### config.mk
export PLATFORM = ihp-sg13g2
export DESIGN_NAME = oneapi_avalon_to_axi_gasket
export DESIGN_NICKNAME = d
export VERILOG_FILES = /design/src/rtl/oneapi_avalon_to_axi_gasket.sv
export SDC_FILE = /design/constraint.sdc
export NUM_CORES = 1
export LEC_CHECK = 0
export BUFFER_PORTS_ARGS = -buffer_cell sg13g2_buf_2
export CORE_MARGIN = 18
export CORE_UTILIZATION = 60
export DETAILED_ROUTE_END_ITERATION = 7
export GPL_TIMING_DRIVEN = 0
export PLACE_DENSITY_LB_ADDON = 0.08
export SLEW_MARGIN = 20
export SYNTH_ARGS = -nofsm -noshare
export SYNTH_HDL_FRONTEND = slang
export SYNTH_SLANG_ARGS = --single-unit
### constraint.sdc
create_clock -name csi_clk -period 2 [get_ports csi_clk]
set_clock_uncertainty 0.15 [all_clocks]
set_input_delay 0.1 -clock csi_clk [delete_from_list [all_inputs] [get_ports csi_clk]]
set_output_delay 0.1 -clock csi_clk [all_outputs]
set_load 0.01 [all_outputs]
### src/rtl/oneapi_avalon_to_axi_gasket.sv
// Avalon-ST video sink to AXI4-Stream master gasket with a 2-entry skid buffer.
// Define GASKET_LINE_CHECK_EN to compile in the line-length checker driving coe_line_err.
module oneapi_avalon_to_axi_gasket #(
  parameter int PARALLEL_PIXELS      = 1,
  parameter int CHANNELS             = 3,
  parameter int BITS_PER_CHANNEL_AV  = 8,
  parameter int BITS_PER_PIXEL_AV    = 24,
  parameter int BITS_AV              = 24,
  parameter int BITS_PER_CHANNEL_AXI = 8,
  parameter int BITS_PER_PIXEL_AXI   = 24,
  parameter int BITS_AXI             = 24,
  parameter int EMPTY_BITS           = 2,
  parameter int TUSER_BITS           = 3,
  parameter int LINE_BEATS           = 1920,
  parameter logic [BITS_PER_CHANNEL_AXI-1:0] MASK_OUT = 'hff
) (
  input  logic                  csi_clk,
  input  logic                  rsi_reset,
  output logic                  asi_ready,
  input  logic                  asi_valid,
  input  logic [BITS_AV-1:0]    asi_data,
  input  logic                  asi_startofpacket,
  input  logic                  asi_endofpacket,
  input  logic [EMPTY_BITS-1:0] asi_empty,
  input  logic                  axm_tready,
  output logic                  axm_tvalid,
  output logic [BITS_AXI-1:0]   axm_tdata,
  output logic                  axm_tlast,
  output logic [TUSER_BITS-1:0] axm_tuser,
  output logic                  coe_line_err
);

  logic                out_valid, out_valid_n;
  logic [BITS_AXI-1:0] out_data, out_data_n;
  logic                out_sop, out_sop_n;
  logic                out_eop, out_eop_n;
  logic                skid_valid, skid_valid_n;
  logic [BITS_AXI-1:0] skid_data, skid_data_n;
  logic                skid_sop, skid_sop_n;
  logic                skid_eop, skid_eop_n;
  logic                ready_q;
  logic                accept;
  logic [BITS_AXI-1:0] mapped;

  assign accept = asi_valid && ready_q;

  // Remap is done on entry so the buffers hold AXI-formatted data only.
  always_comb begin
    logic [BITS_PER_CHANNEL_AXI-1:0] chan;
    mapped = '0;
    chan   = '0;
    for (int p = 0; p < PARALLEL_PIXELS; p++) begin
      for (int c = 0; c < CHANNELS; c++) begin
        chan = '0;
        chan[BITS_PER_CHANNEL_AV-1:0] =
          asi_data[p*BITS_PER_PIXEL_AV + c*BITS_PER_CHANNEL_AV +: BITS_PER_CHANNEL_AV];
        mapped[p*BITS_PER_PIXEL_AXI + c*BITS_PER_CHANNEL_AXI +: BITS_PER_CHANNEL_AXI] =
          chan & MASK_OUT;
      end
    end
  end

  // Skid beat always has priority for the output slot so ordering is preserved.
  always_comb begin
    out_valid_n  = out_valid;
    out_data_n   = out_data;
    out_sop_n    = out_sop;
    out_eop_n    = out_eop;
    skid_valid_n = skid_valid;
    skid_data_n  = skid_data;
    skid_sop_n   = skid_sop;
    skid_eop_n   = skid_eop;
    if (!out_valid || axm_tready) begin
      if (skid_valid) begin
        out_valid_n  = 1'b1;
        out_data_n   = skid_data;
        out_sop_n    = skid_sop;
        out_eop_n    = skid_eop;
        skid_valid_n = 1'b0;
      end else if (accept) begin
        out_valid_n = 1'b1;
        out_data_n  = mapped;
        out_sop_n   = asi_startofpacket;
        out_eop_n   = asi_endofpacket;
      end else begin
        out_valid_n = 1'b0;
      end
    end else if (accept) begin
      skid_valid_n = 1'b1;
      skid_data_n  = mapped;
      skid_sop_n   = asi_startofpacket;
      skid_eop_n   = asi_endofpacket;
    end
  end

  always_ff @(posedge csi_clk) begin
    if (rsi_reset) begin
      out_valid  <= 1'b0;
      out_data   <= '0;
      out_sop    <= 1'b0;
      out_eop    <= 1'b0;
      skid_valid <= 1'b0;
      skid_data  <= '0;
      skid_sop   <= 1'b0;
      skid_eop   <= 1'b0;
      ready_q    <= 1'b0;
    end else begin
      out_valid  <= out_valid_n;
      out_data   <= out_data_n;
      out_sop    <= out_sop_n;
      out_eop    <= out_eop_n;
      skid_valid <= skid_valid_n;
      skid_data  <= skid_data_n;
      skid_sop   <= skid_sop_n;
      skid_eop   <= skid_eop_n;
      ready_q    <= !skid_valid_n;
    end
  end

  assign asi_ready  = ready_q;
  assign axm_tvalid = out_valid;
  assign axm_tdata  = out_data;
  assign axm_tlast  = out_eop;
  assign axm_tuser  = {{(TUSER_BITS-1){1'b0}}, out_sop};

`ifdef GASKET_LINE_CHECK_EN
  localparam int CNT_W = $clog2(LINE_BEATS + 2);

  logic [CNT_W-1:0] line_cnt;
  logic [CNT_W-1:0] cnt_inc;
  logic             line_err;

  // A sop beat always starts a fresh line, even if the previous one lacked eop.
  always_comb begin
    cnt_inc = (asi_startofpacket ? '0 : line_cnt) + CNT_W'(1);
  end

  always_ff @(posedge csi_clk) begin
    if (rsi_reset) begin
      line_cnt <= '0;
      line_err <= 1'b0;
    end else if (accept) begin
      if (asi_endofpacket) begin
        line_cnt <= '0;
        if (cnt_inc != CNT_W'(LINE_BEATS)) line_err <= 1'b1;
      end else if (cnt_inc >= CNT_W'(LINE_BEATS)) begin
        line_cnt <= CNT_W'(LINE_BEATS);
        line_err <= 1'b1;
      end else begin
        line_cnt <= cnt_inc;
      end
    end
  end

  assign coe_line_err = line_err;
`else
  assign coe_line_err = 1'b0;
`endif

endmodule

### ihp-sg13g2_excerpts/config.mk
# Excerpt of ihp-sg13g2/config.mk
# The design's config.mk overrides what is set with ?=.
export DONT_USE_CELLS += \
sg13g2_lgcp_1 \
sg13g2_sighold \
sg13g2_slgcp_1 \
sg13g2_dfrbp_2
export MIN_ROUTING_LAYER    ?= Metal2
export MAX_ROUTING_LAYER    ?= Metal5
### ihp-sg13g2_excerpts/tech.lef
# Excerpt of ihp-sg13g2/lef/sg13g2_tech.lef
LAYER Metal2
  TYPE ROUTING ;
  DIRECTION VERTICAL ;
  PITCH 0.48 ;
  WIDTH 0.20 ;
END Metal2
LAYER Metal3
  TYPE ROUTING ;
  DIRECTION HORIZONTAL ;
  PITCH 0.42 ;
  WIDTH 0.20 ;
END Metal3
LAYER Metal4
  TYPE ROUTING ;
  DIRECTION VERTICAL ;
  PITCH 0.48 ;
  WIDTH 0.20 ;
END Metal4
LAYER Metal5
  TYPE ROUTING ;
  DIRECTION HORIZONTAL ;
  PITCH 0.42 ;
  WIDTH 0.20 ;
END Metal5
# Excerpt of ihp-sg13g2/lef/sg13g2_stdcell.lef
SITE CoreSite
  CLASS CORE ;
  SIZE 0.48 BY 3.78 ;
END CoreSite
### ihp-sg13g2_excerpts/setRC.tcl
# Excerpt of ihp-sg13g2/setRC.tcl
# kohm/um and pF/um, for estimates until the routed wires are extracted.
set_layer_rc -layer Metal2 -resistance 2.53519E-03 -capacitance 1.69121E-04
set_layer_rc -layer Metal3 -resistance 1.54329E-03 -capacitance 1.82832E-04
set_layer_rc -layer Metal4 -resistance 6.31424E-04 -capacitance 1.66454E-04
set_layer_rc -layer Metal5 -resistance 6.84051E-04 -capacitance 8.57431E-05
set_wire_rc -signal -resistance 2.07259E-03 -capacitance 1.73072E-04
set_wire_rc -clock -resistance 2.48603E-03 -capacitance 1.44812E-04
### ihp-sg13g2_excerpts/cells.lib
/* An excerpt, not the whole library; the values are those that the flow read. Cells: for some kinds
   of gate, the type with the most total area after synthesis of run 1. It also covers part of the
   worst setup path after layout of run 1. Delay tables are given for some arcs of that path, cut to
   the rows and columns near its slews and loads. Where several tables fit an arc's edges, the
   slowest sets its delay; tables that set no delay on this path are left out. The other tables are
   samples, cut to their first index points. Everything else is left out. */
/* ihp-sg13g2/lib/sg13g2_stdcell_typ_1p20V_25C.lib */
library (sg13g2_stdcell_typ_1p20V_25C) {
  delay_model : table_lookup;
  capacitive_load_unit (1,pf);
  leakage_power_unit : "1pW";
  time_unit : "1ns";
  voltage_unit : "1V";
  input_threshold_pct_fall : 50;
  input_threshold_pct_rise : 50;
  nom_temperature : 25;
  nom_voltage : 1.2;
  output_threshold_pct_fall : 50;
  output_threshold_pct_rise : 50;
  slew_lower_threshold_pct_fall : 20;
  slew_lower_threshold_pct_rise : 20;
  slew_upper_threshold_pct_fall : 80;
  slew_upper_threshold_pct_rise : 80;
  operating_conditions (sg13g2_stdcell_typ_1p20V_25C) {
    process : 1;
    temperature : 25;
    voltage : 1.2;
  }
  power_lut_template (POWER_7x7ds1) {
    variable_1 : input_transition_time;
    variable_2 : total_output_net_capacitance;
  }
  lu_table_template (TIMING_DELAY_7x7ds1) {
    variable_1 : input_net_transition;
    variable_2 : total_output_net_capacitance;
  }
  power_lut_template (passive_POWER_7x1ds1) {
    variable_1 : input_transition_time;
  }
  cell (sg13g2_a21o_1) {
    area : 12.7008;
    pin (X) {
      direction : "output";
      function : "((A1*A2)+B1)";
      timing () {
        related_pin : "B1";
        timing_sense : positive_unate;
        timing_type : combinational;
        when : "(A1 * !A2)";
        cell_rise (TIMING_DELAY_7x7ds1) {
          index_1 ("0.174, 0.3294, 0.6408");
          index_2 ("0.001, 0.0234");
          values ( \
            "0.1082, 0.178382", \
            "0.137853, 0.21279", \
            "0.178423, 0.263195" \
          );
        }
      }
    }
    pin (A1) {
      direction : "input";
      capacitance : 0.00271758;
      rise_capacitance : 0.00270998;
      fall_capacitance : 0.00272519;
    }
    pin (A2) {
      direction : "input";
      capacitance : 0.00280734;
      rise_capacitance : 0.00285139;
      fall_capacitance : 0.00276328;
    }
    pin (B1) {
      direction : "input";
      capacitance : 0.00263163;
      rise_capacitance : 0.00269596;
      fall_capacitance : 0.00256731;
    }
  }
  cell (sg13g2_a21oi_1) {
    area : 9.072;
    cell_leakage_power : 114.477;
    pin (Y) {
      direction : "output";
      function : "!((A1*A2)+B1)";
      internal_power () {
        related_pin : "B1";
        rise_power (POWER_7x7ds1) {
          index_1 ("0.0186, 0.0966, 0.174");
          index_2 ("0.001, 0.0234");
          values ( \
            "0.00220478, 0.00264468", \
            "0.00214634, 0.00240001", \
            "0.00229774, 0.00232475" \
          );
        }
      }
    }
    pin (A1) {
      direction : "input";
      capacitance : 0.00301392;
      rise_capacitance : 0.00298592;
      fall_capacitance : 0.00304192;
    }
    pin (A2) {
      direction : "input";
      capacitance : 0.00304949;
      rise_capacitance : 0.00309582;
      fall_capacitance : 0.00300316;
    }
    pin (B1) {
      direction : "input";
      capacitance : 0.00287829;
      rise_capacitance : 0.0029488;
      fall_capacitance : 0.00280779;
    }
  }
  cell (sg13g2_buf_1) {
    area : 7.2576;
    pin (X) {
      direction : "output";
      function : "A";
      timing () {
        related_pin : "A";
        timing_sense : positive_unate;
        timing_type : combinational;
        cell_rise (TIMING_DELAY_7x7ds1) {
          index_1 ("0.0186, 0.0966, 0.174");
          index_2 ("0.0234, 0.039, 0.0648, 0.108");
          values ( \
            "0.115315, 0.158891, 0.230819, 0.350969", \
            "0.149228, 0.192875, 0.26469, 0.385024", \
            "0.170779, 0.214343, 0.286279, 0.406452" \
          );
        }
      }
    }
    pin (A) {
      direction : "input";
      capacitance : 0.00226339;
      rise_capacitance : 0.00229273;
      fall_capacitance : 0.00223405;
    }
  }
  cell (sg13g2_dfrbpq_1) {
    area : 48.9888;
    cell_leakage_power : 510.516;
    pin (Q) {
      direction : "output";
      function : "IQ";
      timing () {
        related_pin : "CLK";
        timing_sense : non_unate;
        timing_type : rising_edge;
        cell_rise (TIMING_DELAY_7x7ds1) {
          index_1 ("0.0186, 0.0966");
          index_2 ("0.001, 0.0234");
          values ( \
            "0.156312, 0.221556", \
            "0.193883, 0.259702" \
          );
        }
      }
    }
    pin (CLK) {
      direction : "input";
      capacitance : 0.00276968;
      rise_capacitance : 0.00296935;
      fall_capacitance : 0.00253673;
      internal_power () {
        rise_power (passive_POWER_7x1ds1) {
          index_1 ("0.0186, 0.0966");
          values ( \
            "0.0110468, 0.0106605" \
          );
        }
      }
    }
    pin (D) {
      direction : "input";
      capacitance : 0.00141962;
      rise_capacitance : 0.00140953;
      fall_capacitance : 0.00142972;
    }
    pin (RESET_B) {
      direction : "input";
      capacitance : 0.00508666;
      rise_capacitance : 0.00509659;
      fall_capacitance : 0.00507838;
    }
    ff (IQ,IQN) {
      clear : "RESET_B'";
      clocked_on : "CLK";
      next_state : "D";
    }
  }
  cell (sg13g2_mux2_1) {
    area : 18.144;
    cell_leakage_power : 246.339;
    pin (X) {
      direction : "output";
      function : "(!S*A0)+(S*A1)";
    }
    pin (A0) {
      direction : "input";
      capacitance : 0.00278055;
      rise_capacitance : 0.00282301;
      fall_capacitance : 0.00273808;
    }
    pin (A1) {
      direction : "input";
      capacitance : 0.00288461;
      rise_capacitance : 0.0029269;
      fall_capacitance : 0.00284232;
    }
    pin (S) {
      direction : "input";
      capacitance : 0.00505031;
      rise_capacitance : 0.00509659;
      fall_capacitance : 0.00500403;
    }
  }
  cell (sg13g2_nand3_1) {
    area : 9.072;
    cell_leakage_power : 87.1848;
    pin (Y) {
      direction : "output";
      function : "!(A*B*C)";
    }
    pin (A) {
      direction : "input";
      capacitance : 0.00287977;
      rise_capacitance : 0.00291574;
      fall_capacitance : 0.0028438;
    }
    pin (B) {
      direction : "input";
      capacitance : 0.00300949;
      rise_capacitance : 0.00311491;
      fall_capacitance : 0.00290407;
    }
    pin (C) {
      direction : "input";
      capacitance : 0.00297917;
      rise_capacitance : 0.00310025;
      fall_capacitance : 0.00285809;
    }
  }
  cell (sg13g2_nor3_1) {
    area : 9.072;
    cell_leakage_power : 95.0841;
    pin (Y) {
      direction : "output";
      function : "!(A+B+C)";
    }
    pin (A) {
      direction : "input";
      capacitance : 0.00301098;
      rise_capacitance : 0.00297013;
      fall_capacitance : 0.00305182;
    }
    pin (B) {
      direction : "input";
      capacitance : 0.00302226;
      rise_capacitance : 0.00301265;
      fall_capacitance : 0.00303188;
    }
    pin (C) {
      direction : "input";
      capacitance : 0.00289876;
      rise_capacitance : 0.00297618;
      fall_capacitance : 0.00282134;
    }
  }
  cell (sg13g2_nor3_2) {
    area : 16.3296;
    pin (Y) {
      direction : "output";
      function : "!(A+B+C)";
      timing () {
        related_pin : "B";
        timing_sense : negative_unate;
        timing_type : combinational;
        cell_rise (TIMING_DELAY_7x7ds1) {
          index_1 ("0.0186, 0.0966");
          index_2 ("0.001, 0.0468");
          values ( \
            "0.0646975, 0.269395", \
            "0.0892436, 0.298488" \
          );
        }
      }
    }
    pin (A) {
      direction : "input";
      capacitance : 0.00575969;
      rise_capacitance : 0.00569391;
      fall_capacitance : 0.00582547;
    }
    pin (B) {
      direction : "input";
      capacitance : 0.0057518;
      rise_capacitance : 0.00575015;
      fall_capacitance : 0.00575344;
    }
    pin (C) {
      direction : "input";
      capacitance : 0.00557185;
      rise_capacitance : 0.00574315;
      fall_capacitance : 0.00540054;
    }
  }
}
Yosys cells after proc, flatten, opt, wreduce, memory -nomap -nowiden. Cells that the tools add are included. W data, S select, Z words.

Output and inout port bits: 31. Register bits after elaboration: 55. Input bits: 32.

Reduce and logical (&&, ||, !) cells: 7. Muxes and demuxes: 10. Bitwise gates (word level): 1.

Operator list (number): $mux W24 (2); $mux W1 (8); $reduce_and A2 Y1 (2); $logic_not A1 Y1 (2); $reduce_bool A2 Y1 (1); $logic_and A1 B1 Y1 (1); $logic_or A1 B1 Y1 (1); $not A1 Y1 (1).

Logic depth before layout (Yosys ltp). Gate-level depths: netlist of run 1.

Depth in word-level cells: 4. Gate-level depth with buffers: 6. Depth with buffers taken out: 3.

Least setup slack after synthesis of run 1. OpenSTA, ideal clock, no wires.

Path type: flip-flop to flip-flop. From: register skid_valid. To: register out_data[0], in the netlist axm_tdata[0]. Cell stages (with the launch flop): 6. Required time: 1719 ps. Data arrival time: 720 ps. Slack: 999 ps. Buffers on the path: 2. Clock period less this slack: 1001 ps. Path through: dfrbpq_1 > buf_16 > buf_4 > mux2_1 > nor3_1 > nor3_2.

Cells in the longest elaborated chain, start to end: 2.

Ends and longest elaborated chain: start, declared (RTL line 37) `logic skid_valid, skid_valid_n;`; start signal, assigned (RTL line 112) `skid_valid <= skid_valid_n;`; $reduce_bool A2 Y1 (no line); $reduce_and A2 Y1 (no line); end signal, assigned (RTL line 109) `out_data <= out_data_n;`; end, declared (RTL line 34) `logic [BITS_AXI-1:0] out_data, out_data_n;`.

Several ways; a longest one is shown, not always the timed one. A chain may end at the register's enable or synchronous reset.

Worst setup path after layout of run 1.
From: register skid_valid. To: register out_data[6], in the netlist axm_tdata[6].

Same word-level chain as after synthesis.

Use of the excerpt's cells after synthesis of run 1.
Instances and area: dfrbpq_1 (number 55, area of all instances 2694.4 sq um); a21oi_1 (number 54, area of all instances 489.9 sq um); mux2_1 (number 26, area of all instances 471.7 sq um); nor3_1 (number 35, area of all instances 317.5 sq um); nor3_2 (number 18, area of all instances 293.9 sq um); nand3_1 (number 26, area of all instances 235.9 sq um); buf_1 (number 11, area of all instances 79.8 sq um); a21o_1 (number 1, area of all instances 12.7 sq um); types not in the excerpt (12) (number 57, area of all instances 711.2 sq um); all cells (number 283, area of all instances 5307.1 sq um).

Slew, load and delay along the final worst setup path of run 1. Loads are pin plus wire capacitance. Wire resistance can move a delay away from a plain table lookup.

Path type: flip-flop to flip-flop. Launch clock arrival: 0.2296 ns.

Arcs: dfrbpq_1 (timing arc CLK->Q, edge in and out rise->rise, input wire delay 0.0000 ns, input slew 0.0509 ns, load capacitance 0.0194 pF, cell delay 0.2255 ns); buf_16 (timing arc A->X, edge in and out rise->rise, input wire delay 0.0002 ns, input slew 0.0863 ns, load capacitance 0.0190 pF, cell delay 0.0922 ns); buf_1 (timing arc A->X, edge in and out rise->rise, input wire delay 0.0001 ns, input slew 0.0219 ns, load capacitance 0.0636 pF, cell delay 0.2285 ns); a21o_1 (timing arc B1->X, edge in and out rise->rise, input wire delay 0.0004 ns, input slew 0.2628 ns, load capacitance 0.0096 pF, cell delay 0.1530 ns); buf_8 (timing arc A->X, edge in and out rise->rise, input wire delay 0.0001 ns, input slew 0.0567 ns, load capacitance 0.0106 pF, cell delay 0.0781 ns); buf_1 (timing arc A->X, edge in and out rise->rise, input wire delay 0.0000 ns, input slew 0.0207 ns, load capacitance 0.0560 pF, cell delay 0.2066 ns); buf_4 (timing arc A->X, edge in and out rise->rise, input wire delay 0.0004 ns, input slew 0.2326 ns, load capacitance 0.0198 pF, cell delay 0.1750 ns); buf_1 (timing arc A->X, edge in and out rise->rise, input wire delay 0.0002 ns, input slew 0.0454 ns, load capacitance 0.0416 pF, cell delay 0.1773 ns); a21oi_1 (timing arc A1->Y, edge in and out rise->fall, input wire delay 0.0008 ns, input slew 0.1745 ns, load capacitance 0.0085 pF, cell delay 0.1294 ns); nor3_2 (timing arc B->Y, edge in and out fall->rise, input wire delay 0.0001 ns, input slew 0.0907 ns, load capacitance 0.0044 pF, cell delay 0.1029 ns).

Data arrival time: 1.8005 ns. Required time: 1.9524 ns. Slack: 0.1519 ns.

==> metrics list, run 1 <==
- Worst Path Buf+Inv: 6
- Clock-pin slew was measured on the worst setup and hold paths at around 50 ps.
* Simple-gate share of the synthesized area: 16.7%
- IO Count: 63
- Summed over all failing endpoints, the final setup total negative slack is 0 ps.
- Top cell family by delay on the critical path: buffers and inverters
* Crit path cell chain: buf_16 -> buf_1 -> a21o_1 -> buf_8 -> buf_1 -> buf_4 -> buf_1 -> a21oi_1 -> nor3_2
- For this run, design rule violations remaining after detail routing come to 0.
- Overflow after GRT: 0
- Global routing consumed, over all layers together, 9.92% of the routing resources.
- Post-synthesis instance total: 283
- Area share of xor/xnor cells in the synthesized design: 0%
- Setup crit start kind: register
* Reg2Reg Capture Point: axm_tdata[6]
- Combinational family with the most area after synthesis: simple AND/OR/NAND/NOR gates
- In the final layout, the multi-input gates occupy around 0.0021 mm².
- Layout Nets: 495
- Drt wl/cell: 26.0 µm
* Worst-Margin Slew: 263 ps
* Register area: 0.00269 mm²
* Most common library cell in the layout ignoring fill and taps: sg13g2_buf_2
- Number of maximum-capacitance constraint violations: 0
- For this run, the top clock speed supported by timing is 541 MHz.
* Total Wirelength: 12000 µm
* Number of stages on the worst hold path: 5
- Compared with the post-synthesis result, the final layout area differs by 32.2%.
* Count of TritonRoute iterations in the first routing pass: 4
* Relative contribution of combinational cells to total power: 12.3%
- Power density relative to cell area: 317 mW/mm²
- Switching share of power: 17.4%
- Fraction of power consumed by sequential logic: 69.6%
- On the worst path, the slowest cell contributes a delay of approximately 230 ps.
- Once the clock tree was built, the setup fixing pass inserted 0 buffers.
- Number of cells on the critical path: 9
* Wire length of the first global-routing pass: 18900 µm
- Clock tree synthesis selected as its root buffer the cell sg13g2_buf_4.
* Hold Startpoint: axm_tready
- Entering global routing, the biggest net connects 9 pins.
* Crit-path max FO: 8
- Gates resized during post-CTS repair numbered 0.
* Via count of the first global-routing pass: 2777
- The first routing iteration left roughly 160 violations.
* Worst Setup SP: skid_valid
- In the finished design, the share of the clock period the worst path needs comes to between 90 and 100%.
- The clock tree synthesis step divided the H-tree into 3 levels.
* Primary flip-flop cell chosen by synthesis mapping: sg13g2_dfrbpq_1
- Counting cells, the worst reg-to-reg path comes to 9.
- Number of max-slew violations in the final report: 0
- Of the total power, the clock network draws 18.1%.
* Weighted congestion at the end of routability-driven global placement: around 0.5
* Fill cell total of the finished layout: 344
- Multiplexer cells account for 8.89% of the synthesized area.
- Measured along the x axis, the die boundary spans 130 µm.
- Clock tree synthesis found a total of 55 sinks.
- The flow ran to the end, and the final reports show no timing, DRC or antenna violations.
- For this design the total switching power over the nets is around 0.39 mW.
- The netlist uses 20 different library cells.
- Clock tree synthesis inserted a total of 9 buffers.
- The path class of the tightest hold or removal check is primary input to register.
- At the later pin of the worst-skew pair, clock insertion delay measures roughly 230 ps.
- Crit Reg-Reg Startpoint: skid_valid
* Final hold viol count: 0
- After layout, the worst setup slack is 152 ps.
- N_taps: 0
* End of the worst hold path: axm_tdata[12]
- IR analysis of the VDD net gives a maximum drop of 3220 µV.
- The count of buffers added on input and output ports is 56.
* Cell at the slowest stage of the critical path: sg13g2_dfrbpq_1
- The average instance in the mapped netlist occupies about 19 µm².
- Data required time of the critical path: about 2000 ps
- Slew headroom: 89.5%
* Register area share after synthesis: between 50% and 60%
- For this design, the CTS-stage hold fixing added 27 buffers.
* Number of vias per cell: 5.79
* Synthesized-area fraction occupied by ao, oa, aoi and oai cells: 14.2%
* Time the worst path needs with I/O delays and setup: 1850 ps
- Core Region: 0.00849 mm²
- CP most frequent cell: sg13g2_buf_1
- The worst setup path is of the register to register kind.
* Max-fanout violation count: 0
- Setup repair after global routing missed its margin: false
* Share of post-route cells with drive strength above 1: a little under a quarter
* Flip-flop and latch count after synthesis: 55
* Highest-count cells in the layout ignoring fill and taps: sg13g2_buf_2, sg13g2_dfrbpq_1, sg13g2_tiehi, sg13g2_a21oi_1, sg13g2_buf_1
- For this run, the share of the core covered by cells in the final layout is between 80% and 90%.
- The floorplan has 24 rows.
- Number of routed nets with antenna violations: 0
- Setup-violating endpoint count in the final report: 0
- The analysis attributes to cell leakage a power of 142 nW.
* Detail Placement HPWL: 9030 µm
* Number of inserted diodes: 0
- Starting density of the core: 62.5%
- Vias: about 2.7k
- For this run, the number of Yosys warnings is 1.
- The floorplan step defined a die boundary enclosing 0.0169 mm².
* Total internal power: 1.83 mW
- Setup slack, reg-to-reg: 150 ps
- TritonCTS built the clock tree.
- The initial antenna violation count came to 0.
* Maximum clock insertion buffer count: 2
* Crit path DAT: about 1800 ps
- Die Span Y: 130 µm
- The worst setup path is captured at a register.
* Worst setup timing slack at the placement stage: 201 ps
- The synthesized netlist occupies a cell area of 0.00531 mm².
-- worst max-delay path by stage --
stage,endpoint,slack (ps)
after floorplan,axm_tdata[0],1000
after global placement,axm_tdata[2],920
after detailed placement,axm_tdata[6],200
after CTS,axm_tdata[6],170
after global routing,axm_tdata[7],60
final,axm_tdata[6],150
-- cell usage after synthesis (all sizes together) (26+ instances only) --
cell / instances / area share, %
buf: 35 / 9.2
a21oi: 55 / 9.5
nor3: 53 / 12
nand3: 26 / 4.4
o21ai: 26 / 4.4
dfrbpq: 55 / 51
mux2: 26 / 8.9
-- cells by family after synthesis --
| kind of cell | count (synthesis) |
|---|---|
| AND/OR/NAND/NOR | 83 |
| other | 2 |
| multiplexers | 26 |
| buffers and inverters | 35 |
| flip-flops | 55 |
| AO/OA/AOI/OAI | 82 |
-- layer usage --
layer,global-route usage [%],wire (µm),up-vias
Metal5,0,44,-
Metal4,0.442,666,2
Metal3,13.9,4960,94
Metal2,27.2,6350,1208
Metal1,-,-,1370
-- flip-flops by register name (all words and copies together) (netlist names) --
signal,cells
axm_tdata,24
skid_data,24
asi_ready,1
axm_tlast,1
axm_tvalid,1
out_sop,1
skid_eop,1
skid_sop,1
skid_valid,1
-- worst min-delay path, stage by stage --
cell,delay (ps)
sg13g2_buf_2,60
sg13g2_nand2b_1,80
sg13g2_buf_2,80
sg13g2_a21oi_1,70
sg13g2_nor3_1,40
-- layout make-up --
class | instances | share of cell area [%]
sequential | 55 | 38.4
multi-input combinational | 191 | 30.1
timing repair buffer | 113 | 16.6
buffer | 35 | 6.96
tie | 58 | 6.00
clock buffer | 9 | 1.86
clock inverter | 1 | 0.0776
-- power groups by stage --
stage / sequential (mW) / clock [mW] / combinational (mW)
2_1_floorplan: 1.57 / 0 / 0.132
3_3_place_gp: 1.57 / 0 / 0.218
3_5_place_dp: 1.57 / 0 / 0.235
4_1_cts: 1.55 / 0.410 / 0.269
5_1_grt: 1.55 / 0.448 / 0.297
6_report: 1.55 / 0.401 / 0.273
-- stage by stage --
step | total power [mW] | hold WS [ps] | area [µm²] | instances
CTS | 2.23 | 70.5 | 7020 | 462
global route | 2.29 | 61.7 | 7020 | 462
floorplan | 1.71 | 59.3 | 5710 | 339
global placement | 1.78 | 131 | 6220 | 395
detailed placement | 1.80 | 108 | 6440 | 425
finish | 2.22 | 85.5 | 7020 | 462
Power figures use the tool's default switching activity.
==> run 2: changes to the inputs <==
--- a/config.mk
+++ b/config.mk
@@ -5,10 +5,10 @@
 export SDC_FILE = /design/constraint.sdc
 export NUM_CORES = 1
 export LEC_CHECK = 0
-export BUFFER_PORTS_ARGS = -buffer_cell sg13g2_buf_2
 export CORE_MARGIN = 18
-export CORE_UTILIZATION = 60
+export CORE_UTILIZATION = 67
 export DETAILED_ROUTE_END_ITERATION = 7
+export DONT_BUFFER_PORTS = 1
 export GPL_TIMING_DRIVEN = 0
 export PLACE_DENSITY_LB_ADDON = 0.08
 export SLEW_MARGIN = 20
==> run 2 against run 1 <==
  * Global-route usage up 0.48 points
  * Routed wire length is 3.6% lower
  * Register-to-register slack lost 30 ps
  * Sequential power about the same
  * Setup slack worse by 26 ps
  * Largest power group unchanged
==> metrics list, run 2 (same netlist as run 1, synthesis figures left out) <==
* Status: completed
* Global-route total usage across every layer: 10.4% (+0.48 points)
* Total internal power: 1.80 mW (-1.6%)
- The worst register-to-register path ends at axm_tdata[9].
- The number of hold-slack violations in the final timing report came to 0 (unchanged).
- # rows: 23 (-4.2%)
* Setup-violating endpoint count in the final report: 0 (unchanged)
- Power density relative to cell area: 331 mW/mm² (+4.4%)
- The part of the total power dissipated in combinational logic was 10.2% (-2.1 points).
- The average wire per cell in the routed design was 28.1 µm (+8.1%).
- Final core utilization: 86.0% (+3.4 points)
* Clock sink total: 55 (unchanged)
- TritonCTS built the clock tree.
- Number of max-slew violations in the final report: 0 (unchanged)
- The deepest clock path buffer count came to 2 (unchanged).
- Tot Pwr: 2.18 mW (-1.7%)
* Max-fanout violation count: 0 (unchanged)
- Number of remaining DRC errors: 0 (unchanged)
- In this run the worst setup path terminates at axm_tdata[9].
* Layout Nets: 445 (-10%)
- Antenna violations before repair: 0 (unchanged)
- Crit path DAT: 1820 ps (+20 ps)
- The number of detailed-route iterations in the first pass came to 4 (unchanged).
* Fill cell total of the finished layout: 245 (-29%)
- The via count of the first global-routing pass is 2536 (-8.7%).
- The height of the chip was 125 µm (-3.9%).
- Overflow after GRT: 0 (unchanged)
- The routability congestion estimate from global placement was 0.474 (-5.4%).
- Slew headroom: 89.2% (-0.31 points)
- The leakage power of the design was 119 nW (-16%).
- N_taps: 0 (unchanged)
- The antenna diode count was 0 (unchanged).
- The worst setup path is captured at a register.
- Crit Path Category: register to register
* Post-synthesis to final-layout area growth: 24.5%
* H-tree level count: 3 (unchanged)
* Setup crit start kind: register
- Total Wirelength: 11600 µm (-3.6%)
- Setup repair after global routing missed its margin: false
- The number of cells traversed by the worst register-to-register path came to 9 (unchanged).
- Worst hold margin: 9.00 ps (-76.5 ps)
- The data required time at the worst endpoint was 1950 ps (about the same).
- Highest-count cells in the layout ignoring fill and taps: sg13g2_dfrbpq_1, sg13g2_tiehi, sg13g2_a21oi_1, sg13g2_buf_1, sg13g2_nor3_1
* Share of power burned in the clock network: 18.4% (+0.3 points)
* Switching share of power: 17.4% (-0.039 points)
- The count of antenna-violating nets left after detailed routing is 0 (unchanged).
* Setup slack, reg-to-reg: 130 ps (-30 ps)
- Crit-path max FO: 8 (unchanged)
* Maximum VDD drop: 2830 µV (-12%)
* Port Buf Inserts: 0 (-100%)
- The shortest clock period the worst path allows after layout came to 1870 ps (+26.4 ps).
- Clock slew seen by the registers of the worst setup and hold paths: 50 ps (about the same)
- Maximum number of pins on one net before global-route repair: 9 (unchanged)
- The insertion delay of the later-clocked pin in the worst-skew pair was 230 ps (about the same).
- Wire length of the first global-routing pass: 17800 µm (-5.6%)
- The maximum frequency from static timing analysis came to 533 MHz (-1.4%).
- Detail Placement HPWL: 8570 µm (-5.0%)
- In this run the worst hold path is classified as primary input to register.
- The area of the multi-input gates came to 0.00211 mm² (unchanged).
- In this run the worst setup path begins at skid_valid.
- Share of post-route cells with drive strength above 1: 12.9% (-11 points)
- The die outline width is 125 µm (-3.9%).
- The total of max-cap violations came to 0 (unchanged).
* Number of DRC markers in iteration 0: 172 (+11%)
- Number of vias per cell: 6.26 (+8.2%)
- Net Switching: 0.380 mW (-1.9%)
- The area enclosed by the die boundary came to 0.0156 mm² (-7.6%).
* IO Count: 63 (unchanged)
- The final worst-path cycle share came to 93.7% (+1.3 points).
* Number of setup buffers added after CTS: 0 (unchanged)
- The pin slew with the least headroom to its limit is 271 ps (+7.89 ps).
- The initial cell density of the core is 69.1% (+6.6 points).
- Core Region: 0.00768 mm² (-9.6%)
- Register area: 0.00269 mm² (unchanged)
* Crit Reg-Reg Startpoint: skid_valid
* Total CTS buffers: 9 (unchanged)
- The sequential power share came to 71.4% (+1.8 points).
- Vias: 2580 (-3.5%)
* Accumulated negative setup slack: 0 ps (unchanged)
- Root buffer cell: sg13g2_buf_4
## run 2: cell count changes in the layout (fill, tap and decap cells not counted)
cell | previous run | this run
sg13g2_buf_2 | 64 | 8
sg13g2_dlygate4sd3_1 | 27 | 33
## run 2: worst max-delay path: stages (launching register included)
cell	delay (ps)
sg13g2_dfrbpq_1	220
sg13g2_buf_16	90
sg13g2_buf_1	210
sg13g2_a21o_1	150
sg13g2_buf_8	80
sg13g2_buf_1	200
sg13g2_buf_4	170
sg13g2_buf_1	180
sg13g2_a21oi_1	160
sg13g2_nor3_2	110
## run 2: routing by layer
metal,vias up,wire length (µm),track usage [%]
Metal4,0,535,0.181
Metal2,1224,6090,28.0
Metal3,93,4960,15.1
Metal1,1263,-,-
Metal5,-,0,0
## run 2: power by group through the flow
stage	clock [mW]	sequential (mW)	combinational, mW
floorplan	0	1.57	0.132
global placement	0	1.58	0.156
detailed placement	0	1.58	0.174
CTS	0.407	1.56	0.215
global route	0.441	1.56	0.239
finish	0.401	1.56	0.222
## run 2: worst min path at each step
| stage | cells after the start | end | slack (ps) | startpoint |
|---|---|---|---|---|
| after floorplan | 2 | skid_data[0] | 60 | asi_data[0] |
| after global placement | 2 | skid_data[8] | 60 | asi_data[8] |
| after detailed placement | 2 | skid_data[12] | 60 | asi_data[12] |
| after CTS | 3 | skid_data[23] | 10 | asi_valid |
| after global routing | 3 | axm_tdata[12] | 10 | asi_data[12] |
| final | 3 | axm_tdata[12] | 9 | asi_data[12] |
## run 2: cell type report
cell class / count / area share [%]
sequential: 55 / 40.8
multi-input combinational: 191 / 31.9
timing repair buffer: 63 / 11.5
buffer: 35 / 7.39
tie: 58 / 6.37
clock buffer: 9 / 1.98
clock inverter: 1 / 0.0824
## run 2: what timing repair did
action | CTS | global route
resized for setup | 0 | 0
endpoints found under the hold margin | 51 | 0
hold buffers | 33 | 0
## run 2: per-stage QoR
stage | area, µm² | worst slack, ps | cells
floorplan | 5710 | 999 | 339
global placement | 5710 | 865 | 339
detailed placement | 5930 | 216 | 369
CTS | 6610 | 173 | 412
global route | 6610 | 75.7 | 412
finish | 6610 | 125 | 412
